**config.mk**
```make
export PLATFORM = ihp-sg13g2
export DESIGN_NAME = fu_arith_issue_arb
export DESIGN_NICKNAME = d
export VERILOG_FILES = /design/src/rtl/fu_arith_issue_arb.sv
export SDC_FILE = /design/constraint.sdc
export NUM_CORES = 1
export LEC_CHECK = 0
export BUFFER_PORTS_ARGS = -buffer_cell sg13g2_buf_1
export CORE_AREA = 25 25 335 338
export DETAILED_ROUTE_END_ITERATION = 16
export DIE_AREA = 0 0 360 363
export GPL_TIMING_DRIVEN = 0
export HOLD_SLACK_MARGIN = 0.12
export PLACE_DENSITY = 0.55
export SLEW_MARGIN = 20
export SYNTH_ARGS = -nofsm -noshare
export SYNTH_HDL_FRONTEND = slang
export SYNTH_SLANG_ARGS = --single-unit
```
**constraint.sdc**
```tcl
create_clock -name clk -period 10.4 [get_ports clk]
set_input_delay 1.04 -clock clk [delete_from_list [all_inputs] [get_ports clk]]
set_output_delay 1.04 -clock clk [all_outputs]
set_load 0.02 [all_outputs]
```
**src/rtl/fu_arith_issue_arb.sv**
```systemverilog
`default_nettype none
// ============================================================================
// Module      : fu_arith_issue_arb
// Description : Round-robin issue arbiter sharing one fu_arith unit between
//               NUM_REQ reservation-station requesters through a one-entry
//               issue register. Optional per-requester performance counters
//               are enabled by defining FU_ARB_STATS_EN.
// Revision    : 1.0 - initial release
// ============================================================================
module fu_arith_issue_arb #(
    parameter int NUM_REQ = 4,
    parameter int DATA_W  = 64,
    parameter int PRN_W   = 7,
    parameter int ID_W    = 6,
    parameter int IDX_W   = $clog2(NUM_REQ)
) (
    input  logic                    clk,
    input  logic                    rst,
    input  logic [NUM_REQ-1:0]      i_req_valid,
    output logic [NUM_REQ-1:0]      o_req_ready,
    input  logic [NUM_REQ*32-1:0]   i_req_inst,
    input  logic [NUM_REQ*DATA_W-1:0] i_req_op0,
    input  logic [NUM_REQ*DATA_W-1:0] i_req_op1,
    input  logic [NUM_REQ*PRN_W-1:0] i_req_prn,
    input  logic [NUM_REQ*ID_W-1:0] i_req_inst_id,
    input  logic                    i_flush,
    input  logic                    i_fu_ready,
    output logic                    o_fu_inst_valid,
    output logic [31:0]             o_fu_inst,
    output logic [DATA_W-1:0]       o_fu_op0,
    output logic [DATA_W-1:0]       o_fu_op1,
    output logic [PRN_W-1:0]        o_fu_out_prn,
    output logic [ID_W-1:0]         o_fu_inst_id,
    output logic [IDX_W-1:0]        o_grant_idx,
    output logic [NUM_REQ*32-1:0]   o_stat_grants,
    output logic [31:0]             o_stat_stall
);

    localparam logic [IDX_W:0]   c_NUM_EXT = (IDX_W+1)'(NUM_REQ);
    localparam logic [IDX_W-1:0] c_LAST    = IDX_W'(NUM_REQ - 1);

    logic                r_valid;
    logic [31:0]         r_inst;
    logic [DATA_W-1:0]   r_op0;
    logic [DATA_W-1:0]   r_op1;
    logic [PRN_W-1:0]    r_prn;
    logic [ID_W-1:0]     r_id;
    logic [IDX_W-1:0]    r_grant_idx;
    logic [IDX_W-1:0]    r_rr_ptr;

    logic                w_can_accept;
    logic                w_found;
    logic                w_grant;
    logic [IDX_W-1:0]    w_sel;
    logic [IDX_W-1:0]    w_idx;
    logic [IDX_W:0]      w_sum;
    logic [IDX_W-1:0]    w_next_ptr;

    // Round-robin search from r_rr_ptr upward (mod NUM_REQ) for the first valid requester
    always_comb begin
        w_can_accept = ~i_flush & (~r_valid | i_fu_ready);
        w_found      = 1'b0;
        w_sel        = '0;
        w_sum        = '0;
        w_idx        = '0;
        for (int k = 0; k < NUM_REQ; k++) begin
            w_sum = {1'b0, r_rr_ptr} + (IDX_W+1)'(k);
            if (w_sum >= c_NUM_EXT) begin
                w_sum = w_sum - c_NUM_EXT;
            end
            w_idx = w_sum[IDX_W-1:0];
            if (!w_found && i_req_valid[w_idx]) begin
                w_found = 1'b1;
                w_sel   = w_idx;
            end
        end
        // Held in reset the flops are already cleared, but requesters must not see a grant
        w_grant     = w_can_accept & w_found & ~rst;
        o_req_ready = '0;
        if (w_grant) begin
            o_req_ready[w_sel] = 1'b1;
        end
        w_next_ptr = (w_sel == c_LAST) ? '0 : w_sel + 1'b1;
    end

    // Issue register: flush clears, a grant loads (replacing a consumed entry), consume clears, stall holds
    always_ff @(posedge clk or posedge rst) begin
        if (rst) begin
            r_valid     <= 1'b0;
            r_inst      <= '0;
            r_op0       <= '0;
            r_op1       <= '0;
            r_prn       <= '0;
            r_id        <= '0;
            r_grant_idx <= '0;
            r_rr_ptr    <= '0;
        end else if (i_flush) begin
            r_valid <= 1'b0;
        end else if (w_grant) begin
            r_valid     <= 1'b1;
            r_inst      <= i_req_inst[w_sel*32 +: 32];
            r_op0       <= i_req_op0[w_sel*DATA_W +: DATA_W];
            r_op1       <= i_req_op1[w_sel*DATA_W +: DATA_W];
            r_prn       <= i_req_prn[w_sel*PRN_W +: PRN_W];
            r_id        <= i_req_inst_id[w_sel*ID_W +: ID_W];
            r_grant_idx <= w_sel;
            r_rr_ptr    <= w_next_ptr;
        end else if (r_valid && i_fu_ready) begin
            r_valid <= 1'b0;
        end
    end

    assign o_fu_inst_valid = r_valid;
    assign o_fu_inst       = r_inst;
    assign o_fu_op0        = r_op0;
    assign o_fu_op1        = r_op1;
    assign o_fu_out_prn    = r_prn;
    assign o_fu_inst_id    = r_id;
    assign o_grant_idx     = r_grant_idx;

`ifdef FU_ARB_STATS_EN
    logic [31:0] r_stat_stall;

    // Saturating count of cycles where the FU refuses a valid entry
    always_ff @(posedge clk or posedge rst) begin
        if (rst) begin
            r_stat_stall <= '0;
        end else if (r_valid && !i_fu_ready && !i_flush && r_stat_stall != 32'hFFFF_FFFF) begin
            r_stat_stall <= r_stat_stall + 32'd1;
        end
    end

    assign o_stat_stall = r_stat_stall;

    for (genvar g = 0; g < NUM_REQ; g++) begin : g_stat_grant
        logic [31:0] r_cnt;

        // Saturating count of grants to this requester
        always_ff @(posedge clk or posedge rst) begin
            if (rst) begin
                r_cnt <= '0;
            end else if (w_grant && w_sel == IDX_W'(g) && r_cnt != 32'hFFFF_FFFF) begin
                r_cnt <= r_cnt + 32'd1;
            end
        end

        assign o_stat_grants[g*32 +: 32] = r_cnt;
    end
`else
    assign o_stat_grants = '0;
    assign o_stat_stall  = '0;
`endif

endmodule
`default_nettype wire

```
# ---- After elaboration in Yosys (flattened, before gate mapping)
# Cells that the tools add are included.
dict set report totals {
  wordCells 78
  output_inout_bits 340
  reg_bits 178
  in_bits 700
}
dict set report classes {
  mul 2
  bitwise_logic 7
  reduce_logical 10
  n_addsub 8
  shift 5
  muxes 27
  eq_ne 1
  magnitude_cmp 10
}
# cell count
set op_table {}
lappend op_table {{256-bit by 9-bit variable part select with 64-bit output} 2}
lappend op_table {{128-bit by 8-bit variable part select with 32-bit output} 1}
lappend op_table {{28-bit by 6-bit variable part select with 7-bit output} 1}
lappend op_table {{24-bit by 6-bit variable part select with 6-bit output} 1}
lappend op_table {{2-bit 2-to-1 mux} 9}
lappend op_table {{2-bit by 3-bit < comparator with 1-bit output (second input constant)} 5}
lappend op_table {{1-bit 2-to-1 mux} 12}
lappend op_table {{3-bit >= comparator (second input constant)} 3}
lappend op_table {{1-bit binary-select mux with 2-bit select} 4}
lappend op_table {{2-bit by 1-bit subtractor with 2-bit output (second input constant)} 4}
lappend op_table {{2-bit by 2-bit adder with 3-bit output (second input constant)} 2}
lappend op_table {{1-bit logical AND} 5}
lappend op_table {{2-bit by 3-bit multiplier with 5-bit output (second input constant)} 1}
lappend op_table {{2-bit by 2-bit multiplier with 4-bit output (second input constant)} 1}
lappend op_table {{4-bit 2-to-1 mux} 1}
lappend op_table {{2-bit by 1-bit adder with 3-bit output (second input constant)} 1}
lappend op_table {{1-bit AND} 3}
lappend op_table {{2-bit by 3-bit >= comparator with 1-bit output (second input constant)} 1}
lappend op_table {{1-bit logical NOT} 3}
lappend op_table {{1-bit inverter} 3}
lappend op_table {{3-bit nonzero test} 1}
lappend op_table {{2-bit by 1-bit adder with 2-bit output (second input constant)} 1}
lappend op_table {{1-bit demux with 2-bit select} 1}
lappend op_table {{2-bit equality test (second input constant)} 1}
lappend op_table {{other kinds (3)} 3}

# ---- Longest topological paths before layout
# Gate-level depths: netlist (run 1).
dict set report logic_depth {
  depth_word 19
  depth_mapped 9
  mapped_depth_nobuf 5
}

# ---- Worst setup path before layout (run 1)
# Ideal clock, no wire load.
dict set report synth_path {
  path_kind {in2out}
  from {input port i_req_valid[2]}
  to {output port o_req_ready[3]}
  t_required_ns 9.360
  stages 8
  path_buffers 4
  path_slack_ns 7.431
  t_arrival_ns 1.929
  cell_sequence {buf_8 -> nor2b_1 -> a221oi_1 -> buf_8 -> buf_8 -> buf_8 -> nand2b_1 -> nor3_1}
}
dict set report synth_via {
  elab_chain_len 17
  elab_cells_between_ends 30
  cone_classes {order compare (2); mux (19); bitwise (2); reduce/logical (7)}
}
# element line
set synth_rtl {}
lappend synth_rtl {{start, declared} 19} ;# input logic [NUM_REQ-1:0] i_req_valid,
lappend synth_rtl {{1-bit binary-select mux with 2-bit select} 72} ;# if (!w_found && i_req_valid[w_idx]) begin
lappend synth_rtl {{1-bit 2-to-1 mux (implied by the code)} 72}
lappend synth_rtl {{1-bit 2-to-1 mux} 72}
lappend synth_rtl {{1-bit logical NOT} 72}
lappend synth_rtl {{1-bit logical AND} 72}
lappend synth_rtl {{1-bit 2-to-1 mux} 72}
lappend synth_rtl {{1-bit logical NOT} 72}
lappend synth_rtl {{1-bit logical AND} 72}
lappend synth_rtl {{1-bit 2-to-1 mux} 72}
lappend synth_rtl {{1-bit logical NOT} 72}
lappend synth_rtl {{1-bit logical AND} 72}
lappend synth_rtl {{2-bit 2-to-1 mux} 72}
lappend synth_rtl {{2-bit by 3-bit < comparator with 1-bit output (implied by the code) or 2-bit by 1-bit >= comparator with 1-bit output (tied branches)} 81} ;# o_req_ready[w_sel] = 1'b1;
lappend synth_rtl {{1-bit logical AND (implied by the code)} 81}
lappend synth_rtl {{1-bit 2-to-1 mux (implied by the code)} 81}
lappend synth_rtl {{1-bit demux with 2-bit select} 81}
lappend synth_rtl {{4-bit 2-to-1 mux (*)} 80} ;# if (w_grant) begin
lappend synth_rtl {{end, declared} 20} ;# output logic [NUM_REQ-1:0] o_req_ready,
# Every way passes the cells marked *; elsewhere a longest branch is shown, timed or not. The select of a mux whose other input is x is not followed.

# ---- Worst setup path in the final report (run 1)
# Ends and elaborated chain as after synthesis.

==> run summary, run 1 <==
Entering global routing, the biggest net connects 17 pins. For the gate count after technology mapping, the log shows 1617. The worst hold-check path type is reg -> reg.

For the number of distinct library cells after synthesis, the log shows 30. Routed signal wires occupy layers up through Metal5. The post-synthesis sequential area ratio is 0.344.

Summed over all nets, the half-perimeter wirelength after detailed placement is 133 mm. For the final-report max-slew violation count, the log shows 0. The signal on the critical path passes through buf_8, buf_1, nor2_2, and2_1, or4_1, buf_8, buf_1, buf_8, buf_1, buf_2, buf_1, nor3_1, buf_1.

The tools report the beginning of the worst hold path as o_fu_op1[34]. The tools report the leakage dissipation as 3920 nW. Measured along the x axis, the die boundary spans 360 um. The hold buffer count at CTS came out at 0. The number of global-route vias before repair is 18600. In this run the standard cell core region covers 95800 um^2. The final reports fail on fanout limit. For this block, the via count after detailed routing is 18400.

Setup repair after global routing left no endpoint under its margin. The power per unit of standard cell area was 94.6 nW/um^2. The number of buffers inserted during clock tree synthesis came out at 49. Together, buffers and inverters on the worst path number 9. Measured in cells, the most critical reg-to-reg path has a length of 12. The run gives 25300 um^2 as the cell area after synthesis.

The data required time at the worst endpoint was 9.36 ns. For this block, the routed nets add up to 150 mm of wire. After detailed routing, the average wire length per cell comes to 51.4 um.

On the worst path, the slowest cell contributes a delay of 0.25 ns. The final critical delay including setup and external delays came out at 4.16 ns. The kind of start point of the critical path was a primary input. In this run the core area contains 82 standard-cell rows.

The fmax was 0.240 GHz; the worst setup slack after placement was 6.19 ns. Setup slack closes at 6.24 ns. The count of H-tree levels built during CTS is 5, and the share of layout cells above drive strength 1 is 0.0679.

The floorplan die height works out to 363 um. Hold path endpoint: o_fu_op1[34]. Counting stages on the worst path, the most repeated cell is buf_1. The setup path with the least slack is of type in -> out. The tools report the number of antenna violations at the first check in global routing as 3. In this run the critical register-to-register path is launched from r_rr_ptr[1]. The core occupancy in the finished layout was 0.382. Using the TritonRoute via totals, the vias-per-cell ratio works out to 6.31. After clock tree synthesis, the clock-pin slew on the worst setup and hold paths is 0.02 ns. For the routability-driven placement congestion ratio, the log shows 0.729.

The internal reg-to-reg setup slack is 7.88 ns, and the synthesis-to-layout area growth is 44.5%. The number of well taps is 0. The logs give 3 for the maximum clock path buffer count and 0 for the total count of hold-check failures in the final report. The first detailed-routing pass took 5 iterations.

Summed over all failing endpoints, the final setup total negative slack is 0 ns. Type of element capturing the critical path: a primary output. The endpoint identified for the worst register-to-register timing path is o_fu_op1[31]. Setup violations remaining at the end of the flow were counted as 0. For the worst setup path, the data arrival time is 3.12 ns. The count of buffers added on input and output ports is 875. For the quantity of gates resized following cts, the log shows 0. The run gives 0 as the number of buffers added for setup after CTS. The top cell types in the final layout, fill and taps aside, are 1279 x buf_1, 231 x o21ai_1, 192 x inv_1.

The tools report the max-fanout violation count as 1. The tools report the internal power summed over all cells as 2.34 mW. The later-pin clock latency in the skew report is 0.32 ns.

Post-detailed-route DRC marker count: 0. Detailed routing placed a total of 10.0 mm of wire on Metal4. The Metal3 wire length is 82.3 mm. The tool flagged a number of max-cap violations equal to 0.

In this run the worst path has a maximum fanout of 8. The buffer type at the clock tree root is buf_16. In this run, the number of DRC markers left after iteration 0 of detailed routing was 1758.

Leaving out fill and tap cells, the most frequent cell in the layout is buf_1. Ratio of final minimum period to clock period: 0.400. The tools report the starting density of the core as 0.264. Once detail routing completed, the nets flagged for antenna violations numbered 0. The worst hold path was traced through 2 stages.

The logs give 3603 for the number of nets at the end of the flow and 0 for the total congestion overflow. The clock group share of total power came out at 0.283. At the pin with the least slew margin, the transition time is 0.912 ns.

TritonCTS built the clock tree. On the critical path the largest part of the delay comes from buffers and inverters. The logs give 0.355 for the sequential share of power and 1.12 mW for the total net switching power. The critical path's slowest cell is nor3_1. The routed length on Metal2 is 57.1 mm. Number of top-level design ports: 1040. The switching share of power was 0.323; the total routing resource utilization after global routing was 0.144. The number of warnings reported in the yosys synthesis log is 1, and the combinational fraction of design power is 0.361. The floorplan step defined a die boundary enclosing 131000 um^2. After synthesis the netlist holds a flip-flop and latch count of 178. In this run the mean area of a mapped cell was 15.7 um^2.

The run gives 0.636 as the remaining max-slew budget at the tightest pin. The flow ran to the end, but the final reports show violations. The first global-routing pass estimated 195 mm of wire.

The worst-case IR drop observed on VDD is 1.82 mV. Counting the fill cells in the layout gives 6235. For the final database, setup skew stands at 0.0148 ns.

Counting every sink on the clock net gives 178.
## synthesized netlist by cell type
cell      instances  share of area
nor3_1            2        0.00072
a21oi_1           4         0.0014
a21o_1            1        0.00050
buf_16           13          0.023
a221oi_1        174           0.10
and3_1            1        0.00050
nand2_2           1        0.00043
buf_1           203          0.058
nor2_1            3        0.00086
and2_1            3         0.0011
tielo             1        0.00029
nor2_2            3         0.0013
dfrbpq_1        178           0.34
buf_2            43          0.015
nor3_2            2         0.0013
or3_1             1        0.00050
o21ai_1         231          0.083
nand3b_1        123          0.062
mux2_1          173           0.12
nand2_1           5         0.0014
nor4_2            1        0.00086
buf_8            36          0.034
nand2b_1          8         0.0029
buf_4            48          0.028
nand4_1           1        0.00043
inv_1           178          0.038
a22oi_1         173          0.074
or4_1             1        0.00057
nor2b_1           4         0.0014
a21oi_2           2         0.0011
## flip-flops by register name, indices dropped and copies added (netlist names)
register         count
r_rr_ptr             2
o_fu_inst_valid      1
o_fu_inst           32
o_grant_idx          2
o_fu_inst_id         6
o_fu_out_prn         7
o_fu_op0            64
o_fu_op1            64
## worst max-delay path by stage
stage,startpoint,end,cells after the start
after detailed placement,i_req_valid[2],o_req_ready[3],13
after global routing,i_req_valid[2],o_req_ready[3],13
after CTS,i_req_valid[2],o_req_ready[3],13
after global placement,rst,o_fu_op1[21],2
final,i_req_valid[2],o_req_ready[3],13
after floorplan,rst,o_fu_inst[0],1
## kinds of logic after synthesis
group	after synthesis	share of synthesized area
multiplexers	173	0.124
buffers and inverters	521	0.196
flip-flops	178	0.344
AO/OA/AOI/OAI	585	0.260
AND/OR/NAND/NOR	159	0.0759
other	1	0.000286
## cell type report
class	count	area (um^2)	area share
clock buffers	49	2220	0.0607
inverters	178	969	0.0265
clock inverters	14	76.2	0.00208
flip-flops and latches	178	8720	0.238
diodes	1	5.44	0.000149
tie cells	160	1160	0.0317
plain buffers	343	4000	0.109
multi-input cells	917	11600	0.318
repair buffers	1076	7810	0.213
## worst register-to-register path, stage by stage, from the launching register on
cell	delay, ns
dfrbpq_1	0.20
buf_8	0.09
buf_1	0.15
nand2b_1	0.14
nor2b_1	0.09
o21ai_1	0.10
buf_4	0.17
buf_8	0.11
buf_1	0.41
buf_4	0.27
buf_1	0.30
a221oi_1	0.24
a22oi_1	0.12
## stage by stage
stage	total power, mW	hold WS, ns	instances	instance area (um^2)
3_5_place_dp	2.47	0.283	2842	34200
3_3_place_gp	2.40	0.272	2651	32800
6_report	3.46	0.291	2916	36600
5_1_grt	3.61	0.302	2916	36600
2_1_floorplan	1.95	0.323	1776	26500
4_1_cts	3.45	0.290	2905	36500
## routing by layer
layer | vias to the layer above | GRT usage
Metal5 | - | 0.000592
Metal4 | 50 | 0.0130
Metal3 | 1054 | 0.284
Metal2 | 8878 | 0.279
Metal1 | 8412 | -
## power by group through the flow
stage / logic, mW / registers, mW / clock network [mW]
global placement: 1.16 / 1.24 / 0
floorplan: 0.615 / 1.33 / 0
CTS: 1.24 / 1.23 / 0.985
detailed placement: 1.24 / 1.23 / 0
finish: 1.25 / 1.23 / 0.982
global route: 1.35 / 1.24 / 1.02
(Power assumes the default switching activity.)
==> inputs of run 2 (changes only) <==
- ABC_AREA: default -> 1
- CORE_AREA: 25 25 335 338 -> 25 25 327 330
- DIE_AREA: 0 0 360 363 -> 0 0 352 355
- PLACE_DENSITY: 0.55 -> 0.57
- clock period: 10.4 -> 3.8 ns (I/O delays scaled with it)
==> run summary, run 2 <==
The run gives 3.42 ns (-5.94 ns) as the data required time at the worst endpoint. STA classifies the critical path endpoint as a primary output. The mean routed wirelength per cell was 45.7 um (-11%). The clock transition at the register clock pins on the worst setup and hold paths after CTS was 0.02 ns (about the same); the max-fanout violation count was 1 (unchanged).

The signal arrival time at the worst endpoint was 2.63 ns (-0.49 ns). The tools report the number of nets still failing antenna checks after routing as 0 (unchanged). The horizontal die dimension was 352 um (-2.2%); the internal reg-to-reg setup slack was 0.91 ns (-6.97 ns). The number of buffers inserted during clock tree synthesis is 49 (unchanged), and the area after detailed placement is 32900 um^2 (-3.8%). The pin count of the biggest net entering global routing came out at 17 (unchanged).

Setup repair after global routing left no endpoint under its margin. The final reports fail on fanout limit. Wire length after detailed routing: 149 mm (-0.71%). The post-synthesis sequential area ratio is 0.363 (+0.0184).

By count the netlist is led by 430 x nand3_1, 303 x nand2_1, 267 x a21oi_1. Buffer type at the clock tree root: buf_16. The logs give 125000 um^2 (-4.4%) for the die outline area and 0 (unchanged) for the total congestion overflow. The kind of start point of the critical path is a register.

In the post-synthesis netlist, the cell with the most instances is nand3_1. The logs give 189 mm (-3.4%) for the first-pass GRT wire length and 0 (unchanged) for the number of buffers added for setup after CTS. The quantity of gates resized following cts was 0 (unchanged); the number of fillers in the final layout was 6205 (-0.48%). The setup path with the least slack is of type reg -> out.

The global-route Metal3 utilization is 0.288 (+0.00450), and the hold buffer count at CTS is 0 (unchanged). The tools report the total count of hold-check failures in the final report as 0 (unchanged). The tools report the number of top-level design ports as 1040 (unchanged).

The run gives 81.0 mm (-1.7%) as the Metal3 wire length. Cell area after synthesis: 24000 um^2 (-5.1%). The most frequent standard cell in the layout excluding fill and tap cells is buf_1.

The share of layout cells above drive strength 1 was 0.0543 (-0.0136). The run gives 5 (unchanged) as the detailed-routing iteration count for the pre-antenna-repair pass. The synthesis-to-layout area growth was 46.5%; the count of H-tree levels built during CTS was 5 (unchanged). The total number of clock tree sinks was 178 (unchanged); the starting density of the core was 0.264 (-0.000654). The path class of the tightest hold or removal check is in -> reg. Fmax: 0.332 GHz. The via-per-instance ratio was 5.64 (-11%); the floorplan die height was 355 um (-2.2%). The area occupied by registers was 8720 um^2 (unchanged). The flip-flop and latch count after synthesis is 178 (unchanged). The post-DP HPWL was 134 mm (+0.99%). For the number of global-route vias before repair, the log shows 18700 (+0.63%).

The tools report the violation count after the first detailed-routing iteration as 1387 (-21%). In this run the most used layer during global routing was Metal2. The routability-driven placement congestion ratio was 0.714 (-2.2%). Number of well taps: 0 (unchanged).

For the max-cap check violation count, the log shows 0 (unchanged). Area taken by multi-input logic gates: 12300 um^2 (+5.3%). The final critical delay including setup and external delays was 3.01 ns; the total routing resource utilization after global routing was 0.148 (+0.00391).

The routed length on Metal2 is 59.5 mm (+4.1%), and the mean area per synthesized cell is 12.2 um^2 (-22%). The run gives 0.811 (+0.175) as the remaining max-slew budget at the tightest pin. The global routing Metal4 resource utilization was 0.0112 (-0.00184). The logs give 80 (-2.4%) for the number of rows created at floorplan and 1972 (+22%) for the gate count after technology mapping.

The tools report the placeable core area as 91200 um^2 (-4.9%). The run gives 24 (-20%) as the number of distinct library cells after synthesis. The run finished, with violations left. The number of vias in the routed layout was 18400 (-0.016%); the ratio of final minimum period to clock period was 0.793.

The number of nets at the end of the flow was 3945 (+9.5%); the number of buffer cells added on primary ports was 879 (+0.46%). The actual transition at the worst max-transition pin is 0.474 ns (-0.438 ns). The fraction of post-synthesis cell area in the top cell type by area is 0.363 (+0.0184), and the number of failing setup endpoints in the final timing report is 0 (unchanged). The number of warnings reported in the yosys synthesis log came out at 1 (unchanged). The number of antenna violations at the first check in global routing is 1 (-2). Metal4 wirelength from detailed routing: 8.08 mm (-19%).

For this run, the leading register cell type out of synthesis is dfrbpq_1. The core occupancy in the finished layout is 0.386 (+0.00432), and the setup skew after layout is 0.00564 ns (-0.00913 ns). The maximum clock path buffer count is 3 (unchanged). The run gives 0 (unchanged) as the post-detailed-route DRC marker count. The largest area contributor in the synthesized netlist was dfrbpq_1.

Leaving out fill and tap cells, the most frequent cells in the layout are 1263 x buf_1, 430 x nand3_1, 303 x nand2_1. The final-report max-slew violation count was 0 (unchanged). For the Metal2 track demand over resource, the log shows 0.293 (+0.0140). For the later-pin clock latency in the skew report, the log shows 0.30 ns (-0.02 ns). Sorting the synthesized cells by area gives the leading types as dfrbpq_1 36%, nand3_1 16%, a21oi_1 10%, nand2_1 9.1%, nor2_1 8.0%. TritonCTS built the clock tree.

The top fanout value on the critical path works out to 8 (unchanged). For the area of all placed cells without fillers, the log shows 35200 um^2 (-3.8%).
==> run 2: layout make-up <==
cell class                 instances  share of cell area
multi-input combinational       1462               0.348
sequential                       178               0.248
timing repair buffer            1063               0.219
buffer                           318              0.0844
clock buffer                      49              0.0631
tie                              160              0.0330
inverter                          13             0.00232
clock inverter                    14             0.00216
antenna                            1            0.000155
==> run 2: cells by family after synthesis <==
| family | Yosys count | share of synthesized area |
|---|---|---|
| flip-flops | 178 | 0.363 |
| AND/OR/NAND/NOR | 1188 | 0.406 |
| buffers and inverters | 331 | 0.127 |
| other | 1 | 0.000302 |
| XOR/XNOR | 2 | 0.00121 |
| AO/OA/AOI/OAI | 272 | 0.103 |
==> run 2: path summary, 6_finish.rpt <==
check / startpoint / to / cells past startpoint
setup / recovery: r_rr_ptr[0] / o_req_ready[0] / 15
hold / removal: i_flush / o_fu_inst_valid / 2
setup reg to reg: r_rr_ptr[0] / o_fu_inst_id[4] / 20
hold reg to reg: o_fu_op0[46] / o_fu_op0[46] / 2
max in group asynchronous: rst / o_fu_op1[7] / 6
min in group asynchronous: rst / o_fu_op0[52] / 4
==> run 2: stage by stage <==
step / setup TNS [ns] / cells / setup slack [ns] / hold WS [ns]
3_3_place_gp: -235.42 / 3010 / -1.44 / 0.290
4_1_cts: 0 / 3257 / 0.678 / 0.222
6_report: 0 / 3258 / 0.786 / 0.259
3_5_place_dp: 0 / 3194 / 0.889 / 0.293
5_1_grt: 0 / 3258 / 0.506 / 0.234
2_1_floorplan: 0 / 2131 / 0.189 / 0.337
==> run 2: metal layers <==
layer | vias up | part of all wire
Metal1 | 8920 | -
Metal3 | 847 | 0.54
Metal4 | 57 | 0.054
Metal5 | - | 0.0029
Metal2 | 8567 | 0.40
==> run 2: worst max-delay path: stages (launching register included) <==
cell      delay, ns
dfrbpq_1       0.18
buf_8          0.08
buf_16         0.07
buf_1          0.14
nand2_1        0.06
nand2_1        0.10
nor2_1         0.10
nand2_1        0.07
nand2_1        0.05
buf_2          0.10
buf_1          0.17
buf_1          0.31
buf_1          0.27
buf_1          0.37
nor2_1         0.11
buf_1          0.16
Power of run 2 is not shown: default switching activity piles up to over one toggle a cycle in this logic, so the estimate is an artifact.
